==> config.mk <==
export PLATFORM = ihp-sg13g2
export DESIGN_NAME = gray_step_decoder
export DESIGN_NICKNAME = d
export VERILOG_FILES = /design/src/rtl/gray_step_decoder.sv
export SDC_FILE = /design/constraint.sdc
export NUM_CORES = 1
export LEC_CHECK = 0
export BUFFER_PORTS_ARGS = -buffer_cell sg13g2_buf_4
export CAP_MARGIN = 20
export CORE_MARGIN = 20
export CORE_UTILIZATION = 60
export CTS_BUF_LIST = sg13g2_buf_8 sg13g2_buf_16
export CTS_CLUSTER_DIAMETER = 80
export CTS_CLUSTER_SIZE = 4
export DETAILED_ROUTE_END_ITERATION = 8
export PLACE_DENSITY = 0.88
export SLEW_MARGIN = 20
export SYNTH_ARGS = -nofsm -noshare
export SYNTH_HDL_FRONTEND = slang
export SYNTH_SLANG_ARGS = --single-unit
==> constraint.sdc <==
create_clock -name clk -period 2.6 [get_ports clk]
set_input_delay 0.52 -clock clk [delete_from_list [all_inputs] [get_ports clk]]
set_output_delay 0.52 -clock clk [all_outputs]
set_load 0.02 [all_outputs]
==> src/rtl/gray_step_decoder.sv <==
// gray_step_decoder
// Receive side of a Gray-coded position source. It synchronizes gray_in,
// decodes it to binary and reports each change as a +1 step, a -1 step or an
// illegal jump. It also keeps a signed position count, a sticky error flag and
// a lock indication.
//
// Note: ACQUIRE lasts a single cycle and does not wait for the synchronizer to
// fill. If en rises within SYNC_STAGES cycles of a gray_in change, the first
// LOCKED cycle can therefore classify that change.
module gray_step_decoder #(
  parameter int WIDTH       = 3,
  parameter int SYNC_STAGES = 2,
  parameter int CNT_W       = 16
) (
  input  logic             clk,
  input  logic             rst,
  input  logic [WIDTH-1:0] gray_in,
  input  logic             en,
  input  logic             clr_err,
  output logic [WIDTH-1:0] bin_out,
  output logic             step_up,
  output logic             step_dn,
  output logic             step_err,
  output logic             locked,
  output logic             err_sticky,
  output logic [CNT_W-1:0] pos
);

  typedef enum logic [1:0] {
    IDLE    = 2'd0,
    ACQUIRE = 2'd1,
    LOCKED  = 2'd2
  } state_t;

  // Gray to binary: each binary bit is the XOR of all Gray bits at or above it.
  function automatic logic [WIDTH-1:0] gray_to_bin(input logic [WIDTH-1:0] g);
    logic [WIDTH-1:0] b;
    b = {WIDTH{1'b0}};
    b[WIDTH-1] = g[WIDTH-1];
    for (int i = WIDTH - 2; i >= 0; i--) begin
      b[i] = b[i+1] ^ g[i];
    end
    return b;
  endfunction

  logic [SYNC_STAGES-1:0][WIDTH-1:0] sync_q, sync_d;
  logic [WIDTH-1:0] bin_q, bin_d;
  logic [WIDTH-1:0] delta_s;
  logic             is_hold_s, is_up_s, is_dn_s;
  state_t           state_q, state_d;
  logic             step_up_q, step_up_d;
  logic             step_dn_q, step_dn_d;
  logic             step_err_q, step_err_d;
  logic             locked_q, locked_d;
  logic             err_sticky_q, err_sticky_d;
  logic [CNT_W-1:0] pos_q, pos_d;

  // Shift chain of the synchronizer; the last stage is the usable value.
  always_comb begin
    sync_d = sync_q;
    sync_d[0] = gray_in;
    for (int i = 1; i < SYNC_STAGES; i++) begin
      sync_d[i] = sync_q[i-1];
    end
  end

  // Decode and classify the new value against the value currently on bin_out.
  always_comb begin
    bin_d     = gray_to_bin(sync_q[SYNC_STAGES-1]);
    delta_s   = bin_d - bin_q;
    is_hold_s = (delta_s == {WIDTH{1'b0}});
    is_up_s   = (delta_s == {{(WIDTH-1){1'b0}}, 1'b1});
    is_dn_s   = (delta_s == {WIDTH{1'b1}});
  end

  // Next state, step pulses, position and error flag.
  always_comb begin
    state_d    = state_q;
    step_up_d  = 1'b0;
    step_dn_d  = 1'b0;
    step_err_d = 1'b0;
    pos_d      = pos_q;
    case (state_q)
      IDLE: begin
        if (en) begin
          state_d = ACQUIRE;
        end else begin
          state_d = IDLE;
        end
      end
      ACQUIRE: begin
        if (en) begin
          state_d = LOCKED;
        end else begin
          state_d = IDLE;
        end
      end
      LOCKED: begin
        if (!en) begin
          state_d = IDLE;
        end else if (is_hold_s) begin
          state_d = LOCKED;
        end else if (is_up_s) begin
          step_up_d = 1'b1;
          pos_d     = pos_q + {{(CNT_W-1){1'b0}}, 1'b1};
        end else if (is_dn_s) begin
          step_dn_d = 1'b1;
          pos_d     = pos_q - {{(CNT_W-1){1'b0}}, 1'b1};
        end else begin
          // An illegal jump forces a fresh acquire of the new value.
          step_err_d = 1'b1;
          state_d    = ACQUIRE;
        end
      end
      default: begin
        state_d = IDLE;
      end
    endcase

    // A new error wins over a coincident clear.
    if (step_err_d) begin
      err_sticky_d = 1'b1;
    end else if (clr_err) begin
      err_sticky_d = 1'b0;
    end else begin
      err_sticky_d = err_sticky_q;
    end

    locked_d = (state_d == LOCKED);
  end

  // All state registers; an asynchronous rst clears everything to zero and IDLE.
  always_ff @(posedge clk or posedge rst) begin
    if (rst) begin
      sync_q       <= '0;
      bin_q        <= {WIDTH{1'b0}};
      state_q      <= IDLE;
      step_up_q    <= 1'b0;
      step_dn_q    <= 1'b0;
      step_err_q   <= 1'b0;
      locked_q     <= 1'b0;
      err_sticky_q <= 1'b0;
      pos_q        <= {CNT_W{1'b0}};
    end else begin
      sync_q       <= sync_d;
      bin_q        <= bin_d;
      state_q      <= state_d;
      step_up_q    <= step_up_d;
      step_dn_q    <= step_dn_d;
      step_err_q   <= step_err_d;
      locked_q     <= locked_d;
      err_sticky_q <= err_sticky_d;
      pos_q        <= pos_d;
    end
  end

  assign bin_out    = bin_q;
  assign step_up    = step_up_q;
  assign step_dn    = step_dn_q;
  assign step_err   = step_err_q;
  assign locked     = locked_q;
  assign err_sticky = err_sticky_q;
  assign pos        = pos_q;

endmodule

# [Word-level counts from Yosys, hierarchy flattened]
# Index checks and enable logic that the tools add are counted.
[totals] ff_bits=32 input_bits=7
[op_classes] addsub=3 eq_ne=5 mux=25 n_bitwise=3 reduce_logical=5
[ops] op="16-bit two-way mux" count=2
[ops] op="1-bit two-way mux" count=17
[ops] op="16-bit by 1-bit adder with 16-bit output (second input constant)" count=1
[ops] op="16-bit by 1-bit subtractor with 16-bit output (second input constant)" count=1
[ops] op="2-bit two-way mux" count=5
[ops] op="2-bit one-hot mux with 3 select lines" count=1
[ops] op="2-bit equality test (second input constant)" count=2
[ops] op="4-bit AND reduction" count=1
[ops] op="2-bit nonzero test" count=2
[ops] op="3-bit by 1-bit equality test with 1-bit output (second input constant)" count=1
[ops] op="3-bit equality test (second input constant)" count=1
[ops] op="3-bit logical NOT" count=1
[ops] op="3-bit subtractor" count=1
[ops] op="2-bit by 1-bit equality test with 1-bit output (second input constant)" count=1
[ops] op="2-bit logical NOT" count=1
[ops] op="1-bit XOR" count=2
[ops] op="1-bit NOT" count=1

# [Logic depth before layout (Yosys ltp)]
# Gate-level depths: netlist (run 1).
[depth] depth_word=10 mapped_depth=9 mapped_depth_nobuf=6

# [Least setup slack after synthesis (run 1)]
# Ideal clock, no wire load.
[synth_path] path_type="register to register" startpoint="reg bin_q[0] (netlist: bin_out[0])" endpoint="reg pos_q[8] (netlist: pos[8])" setup_time_ns=0.126 arrival_ns=1.246 path_slack_ns=1.228 stages_incl_launch_ff=9 n_path_buf=2 synth_period_minus_slack_ns=1.372 path_cell_list="dfrbpq_1 xnor2_1 mux2_1 a22oi_1 buf_8 buf_16 nand3_1 a21oi_2 xor2_1"
[synth_between] elab_chain_len=4 word_cells_on_any_way=8 classes_between="add/sub (1); eq/ne (2); mux (1); bitwise (1); reduce/logical (3)"
[synth_rtl] element="from (decl)" line_no="47" source="logic [WIDTH-1:0] bin_q, bin_d;"
[synth_rtl] element="from (signal assigned)" line_no="136" source="bin_q <= {WIDTH{1'b0}};"
[synth_rtl] element="from (signal assigned)" line_no="146" source="bin_q <= bin_d;"
[synth_rtl] element="3-bit subtractor *" line_no="70" source="delta_s = bin_d - bin_q;"
[synth_rtl] element="3-bit by 1-bit equality test with 1-bit output, or another cell as far along" line_no="72" source="is_up_s = (delta_s == {{(WIDTH-1){1'b0}}, 1'b1});"
[synth_rtl] element="2-bit nonzero test (no source line) / 1-bit NOT (equally long branches)"
[synth_rtl] element="4-bit AND reduction (no source line)"
[synth_rtl] element="to (signal assigned)" line_no="143" source="pos_q <= {CNT_W{1'b0}};"
[synth_rtl] element="to (signal assigned)" line_no="153" source="pos_q <= pos_d;"
[synth_rtl] element="to (decl)" line_no="56" source="logic [CNT_W-1:0] pos_q, pos_d;"
# Mark *: on every way between the ends. The rest lies on a longest branch, timed or not.
# A chain may end at the register's enable or synchronous reset.

# [Worst setup path in the final report (run 1)]
[layout_path] startpoint="reg bin_q[0] (netlist: bin_out[0])" endpoint="reg pos_q[4] (netlist: pos[4])"
# The elaborated chain is that of the path after synthesis.

==> results.json, run 1 <==
{
  "cts_buffer_depth": 2,
  "cts-root-buf": "buf_8",
  "fin_ws_ns": 0.8282,
  "dieArea_mm2": 0.01252,
  "synth_fp_nets": 182,
  "die_x_um": 111.9,
  "synth_warnings": 1,
  "clk_pin_slew_ns": 0.02,
  "start_util_pct": 63.72,
  "worstPathMaxFanout": 7,
  "grt_overflow_total": 0,
  "synth_cells": 175,
  "hp-class": "reg -> reg",
  "taps": 0,
  "grt_max_degree": 9,
  "reg2reg_from": "bin_out[0]",
  "total_power_mw": 1.393,
  "detail_route.vias_per_cell": 6.163,
  "die_h_um": 111.9,
  "critPathArrivalTime_ns": 1.81,
  "peakVddDrop_mv": 4.590,
  "drv_slew": 0,
  "first_pass_iters": 4,
  "final-seq-area_mm2": 0.001519,
  "core-area_mm2": 0.004866,
  "timing.final.crit_share_pct": 68.14,
  "ios": 31,
  "ys.flop_type": "dfrbpq_1",
  "fmax_ghz": 0.5644,
  "cts_tree": "done",
  "dp_slack_ns": 0.8580,
  "crit_required_ns": 2.64,
  "dpl_cell_area_mm2": 0.003473,
  "drive_above_1_share_pct": 19.00,
  "avgSynthCellArea_um2": 17.72,
  "multi_input_area_mm2": 0.001379,
  "hp-start": "sync_d[4]",
  "worstSkewPairLatency_ns": 0.17,
  "final_area_mm2": 0.003690,
  "n_fill_cell": 208,
  "grt_pass1_wl_mm": 8.424,
  "synth_seq_area_share_pct": 48.98,
  "gp_congestion": 0.5158,
  "netlist_area_mm2": 0.003101,
  "drc": 0,
  "tightest_slew_ns": 0.3102,
  "drv_fanout": 0,
  "portBuffers": 30,
  "wl_metal3_mm": 2.146,
  "drtAntennaViolNets": 0,
  "cts.sinks": 31,
  "drt_iter0_drc": 78,
  "cts_setup_buffers": 0,
  "final_util_pct": 75.84,
  "grt_usage_pct": 6.318,
  "whs_ns": 0.1901,
  "synth_cell_types": 29,
  "power_density_mw_per_mm2": 377.5,
  "tns_ns": 0,
  "postCtsResizedCells": 0,
  "synth-seq-cells": 31,
  "hpwlAfterDp_mm": 4.027,
  "hold_viol_final": 0,
  "fin_nets": 229,
  "setup_violations": 0,
  "wl_metal2_mm": 2.944,
  "antenna_found_initial": 0,
  "maxCapViolCount": 0,
  "startpoint": "bin_out[0]",
  "ctsHtreeMaxLevel": 3,
  "rsz0062_at_grt": "false",
  "power.leakage_nw": 101.3,
  "area_delta_synth_final_pct": 19.02,
  "path_class": "reg -> reg",
  "finalWirelength_mm": 5.248,
  "startpoint_type": "register",
  "relSlewSlack_pct": 87.63,
  "final_cells": 221,
  "diodes": 0,
  "critPathCaptureType": "register",
  "dp.cells": 211,
  "rrSetupSlack_ns": 0.83,
  "wl_per_cell_um": 23.75,
  "period_needed_ns": 1.772,
  "num_rows": 18,
  "dr_wl_metal4_um": 157,
  "vias": 1362,
  "finClkSkew_ns": 0.001813,
  "numCtsBuffers": 9,
  "outcome": "finished, final reports clean",
  "cts_hold_buffers": 0,
  "grt_pass1_vias": 1322
}
worst paths after layout:
kind / endpoint / cells after the start
min: sync_q[4] / 0
max in group asynchronous: pos[8] / 4
min in group asynchronous: bin_d[2] / 2
max reg2reg: pos[4] / 8
max: pos[4] / 8
min reg2reg: sync_q[4] / 0
Yosys cell counts (4+ instances only):
master,count,area share (%)
nand2b_1,5,1.5
a21oi_1,15,4.4
xor2_1,15,7.0
xnor2_1,9,4.2
buf_2,4,1.2
nor2_1,18,4.2
nand2_1,5,1.2
dfrbpq_1,31,49
o21ai_1,6,1.8
nand3_1,12,3.5
mux2_1,4,2.3
inv_1,7,1.2
nor2b_1,6,1.8
or2_1,5,1.5
nand3b_1,9,3.7
final cells by class:
type,count,area share (%)
sequential,31,41.15
clock buffer,9,5.752
multi-input combinational,129,37.36
timing repair buffer,44,14.55
inverter,7,1.032
clock inverter,1,0.1475
worst max-delay path: stages, from the launching register on:
cell	delay, ns
dfrbpq_1	0.26
xnor2_1	0.24
mux2_1	0.21
a22oi_1	0.21
buf_1	0.18
buf_1	0.17
mux2_1	0.20
nor2_1	0.08
xnor2_1	0.10
layer usage:
metal / global-route usage (%) / vias to the layer above / share of wire (%)
Metal1: - / 716 / -
Metal2: 18.09 / 611 / 56
Metal3: 8.517 / 35 / 41
Metal4: 0 / 0 / 3.0
Metal5: 0 / - / 0
flip-flops by register name, summed over array words and instances (netlist names):
signal,cells
step_err,1
step_up,1
bin_d,1
pos,16
locked,1
sync_d,3
bin_out,3
state_q,1
err_sticky,1
step_dn,1
sync_q,2
power breakdown:
part           internal (mW)  switching, mW  total (mW)
clock network          0.254          0.128       0.382
logic                  0.123          0.116       0.239
registers              0.715         0.0573       0.772
logic make-up (layout without fill, tap and decap cells):
kind of cell	Yosys count	count (layout)	synth area share, %
AO/OA/AOI/OAI	26	26	8.130
XOR/XNOR	24	24	11.24
buffers and inverters	15	61	6.554
flip-flops	31	31	48.98
multiplexers	4	4	2.341
AND/OR/NAND/NOR	75	75	22.76
placed cells by master, fill, tap and decap left out, types with 2 or more instances in the layout:
cell      count
nor2b_1       6
buf_8         9
nor2_1       18
a22oi_1       3
nor3_1        3
nand3b_1      9
or3_1         2
xnor2_1       9
mux2_1        4
nand3_1      12
or2_1         5
and2_1        3
buf_1        14
a21oi_1      15
nand4_1       3
nand2_1       5
dfrbpq_1     31
o21ai_1       6
xor2_1       15
buf_4        30
nand2b_1      5
inv_1         8
(Power assumes the default switching activity.)
==> run 2, diff against run 1 <==
Settings changed: ABC_AREA set to 1, CORE_UTILIZATION 60 to 51, PLACE_DENSITY 0.88 to 0.8.
Clock period 2.6 ns to 1.4 ns, I/O delays scaled along.
==> run 2 against run 1 <==
Effect of this change:
- the flow now finishes with violations (negative setup slack)
- via count up 39%
- global-route usage grew 0.48 points
- critical endpoint is now pos[15]
- critical path depth grew 18
- first-iteration DRC count grew 42%
- cell count up 56%
- clock skew is 0.0048 ns higher
- critical path type unchanged
- setup slack got worse by 1.8 ns
- register-to-register slack worse by 1.8 ns
- synthesized cell count grew 19%
- total power increased to 3.1 times the previous value
- cell area up 29%
- largest cell class is now multi-input combinational cells
- largest power group is now combinational cells
- clock power rose by 99%
==> results.json, run 2 <==
{
  "clk_pin_slew_ns": 0.03,
  "detail_route.vias_per_cell": 5.512,
  "netlist_area_mm2": 0.003137,
  "hpwlAfterDp_mm": 4.336,
  "fin_ws_ns": -0.9451,
  "hp-start": "sync_d[3]",
  "num_rows": 20,
  "grt_pass1_wl_mm": 10.53,
  "grt_usage_pct": 6.795,
  "ios": 31,
  "tightest_slew_ns": 0.2600,
  "rrSetupSlack_ns": -0.95,
  "wl_per_cell_um": 21.28,
  "peakVddDrop_mv": 7.864,
  "cts_hold_buffers": 0,
  "antenna_found_initial": 0,
  "finalWirelength_mm": 7.321,
  "critPathCaptureType": "register",
  "synth_top_area_cell": "dfrbpq_1",
  "drt_iter0_drc": 111,
  "synth_warnings": 1,
  "yosysMostFrequentCell": "dfrbpq_1",
  "power_density_mw_per_mm2": 914.0,
  "worstPathMaxFanout": 4,
  "fin_nets": 346,
  "drv_slew": 0,
  "synth_seq_area_share_pct": 48.41,
  "finClkSkew_ns": 0.006621,
  "cts_tree": "done",
  "gp_congestion": 0.4835,
  "layout_common_cells": "buf_1, buf_4, inv_1",
  "synth.area.top_cells": "dfrbpq_1, xnor2_1, nor2_1, nand2_2, inv_1",
  "numCtsBuffers": 9,
  "reg2reg_from": "bin_d[2]",
  "ctsHtreeMaxLevel": 3,
  "portBuffers": 30,
  "grt_pass1_vias": 1667,
  "grt_overflow_total": 0,
  "synth_cells": 209,
  "area_delta_synth_final_pct": 51.94,
  "core-area_mm2": 0.005915,
  "largest_reg_flops": 16,
  "drive_above_1_share_pct": 29.94,
  "drtAntennaViolNets": 0,
  "critPathArrivalTime_ns": 2.39,
  "startpoint": "bin_d[2]",
  "ys.flop_type": "dfrbpq_1",
  "startpoint_type": "register",
  "drc": 0,
  "final_util_pct": 80.58,
  "setup_violations": 22,
  "die_x_um": 118.4,
  "rsz0062_at_grt": "true",
  "hold_viol_final": 0,
  "timing.final.crit_share_pct": 167.5,
  "synth_fp_nets": 216,
  "synth_top_area_share_pct": 48.41,
  "diodes": 0,
  "vias": 1896,
  "cts_buffer_depth": 2,
  "dieArea_mm2": 0.01403,
  "outcome": "finished, violations left",
  "fmax_ghz": 0.4264,
  "relSlewSlack_pct": 89.63,
  "start_util_pct": 53.04,
  "synthTopCellsByCount": "dfrbpq_1, inv_1, nor2_1, nand2_1",
  "taps": 0,
  "hp-class": "reg -> reg",
  "power.leakage_nw": 120.4,
  "first_pass_iters": 4,
  "synth-seq-cells": 31,
  "path_class": "reg -> reg",
  "drv_fanout": 0,
  "cts.sinks": 31,
  "worstSkewPairLatency_ns": 0.17,
  "violations": "negative setup slack",
  "cts-root-buf": "buf_8",
  "grt_max_degree": 9,
  "period_needed_ns": 2.345,
  "die_h_um": 118.4,
  "crit_required_ns": 1.45,
  "synth_cell_types": 23,
  "whs_ns": 0.1909,
  "final_common_cell": "buf_1",
  "avgSynthCellArea_um2": 15.01,
  "maxCapViolCount": 0
}
## run 2: cell count changes after synthesis, moves of 4 or more
| cell | change |
|---|---|
| mux2_1 | -4 |
| nand2_1 | +14 |
| nand3_1 | +4 |
| or2_1 | -5 |
| inv_1 | +20 |
| o21ai_1 | +9 |
| nand3b_1 | -7 |
| nand2_2 | +14 |
| xor2_1 | -7 |
| nor2_1 | +9 |
| xnor2_1 | +7 |
## run 2: cell families after synthesis
group	Yosys count	synth area share (%)
and+or+nand+nor	89	24.41
AOI/OAI and AO/OA	33	9.832
buffers and inverters	32	6.246
DFF	31	48.41
xor gates and xnor gates	24	11.10
## run 2: worst paths after layout
kind / to / depth (start not counted)
setup / recovery: pos[15] / 26
hold / removal: sync_q[3] / 0
setup reg to reg: pos[15] / 26
hold reg to reg: sync_q[3] / 0
max in group asynchronous: pos[14] / 3
min in group asynchronous: bin_out[0] / 2
## run 2: layout make-up
| cell class | count | area (um^2) |
|---|---|---|
| Clock buffer | 9 | 212.3 |
| Sequential cell | 31 | 1522 |
| Fill cell | 211 | 1149 |
| Multi-Input combinational cell | 146 | 1533 |
| Timing Repair Buffer | 123 | 1294 |
| Inverter | 28 | 166.9 |
| Clock inverter | 7 | 38.10 |
## run 2: through the flow
| stage | area (um^2) | setup WS, ns | total power [mW] | setup TNS (ns) | std cells |
|---|---|---|---|---|---|
| 2_1_floorplan | 3161 | -0.5558 | 2.580 | -6.258 | 209 |
| 3_3_place_gp | 3983 | -0.5846 | 3.185 | -7.839 | 295 |
| 3_5_place_dp | 3983 | -0.7236 | 3.235 | -9.973 | 295 |
| 5_1_grt | 4766 | -1.170 | 4.602 | -15.73 | 344 |
| 6_report | 4766 | -0.9451 | 4.356 | -12.40 | 344 |
| 4_1_cts | 4492 | -0.7225 | 4.158 | -8.244 | 331 |
## run 2: metal layers
layer | GRT usage (%) | vias up | wire length (um)
Metal1 | - | 949 | -
Metal4 | 0 | 0 | 652
Metal2 | 19.11 | 850 | 3900
Metal3 | 9.368 | 97 | 2768
Metal5 | 0 | - | 0
## run 2: worst max-delay path, cell delays in order, from the launching register on
cell      delay, ns
dfrbpq_2       0.20
inv_2          0.04
nand2_2        0.04
nand2_2        0.08
xnor2_1        0.16
buf_2          0.12
xor2_1         0.15
nor2_2         0.10
buf_1          0.09
a21oi_2        0.08
a21oi_2        0.05
nand2_2        0.04
nand3_1        0.08
nand2_2        0.05
nand3_1        0.11
nand3_1        0.08
nand3_1        0.09
nand2_2        0.05
nand3_1        0.11
nand2_2        0.06
nand3_1        0.10
nand2_2        0.06
nand3_1        0.09
nand2_1        0.05
nand2_1        0.05
nand3_1        0.04
nand2_1        0.05
## run 2: timing repair
action,CTS,global route
setup buffers,25,22
endpoints found under the setup margin,21,22
gates resized for setup,24,27
pin swaps,14,13
## run 2: power breakdown
group	internal [mW]	switching (mW)	total, mW
registers	1.51	0.139	1.65
clock network	0.486	0.274	0.759
logic	0.947	0.999	1.95
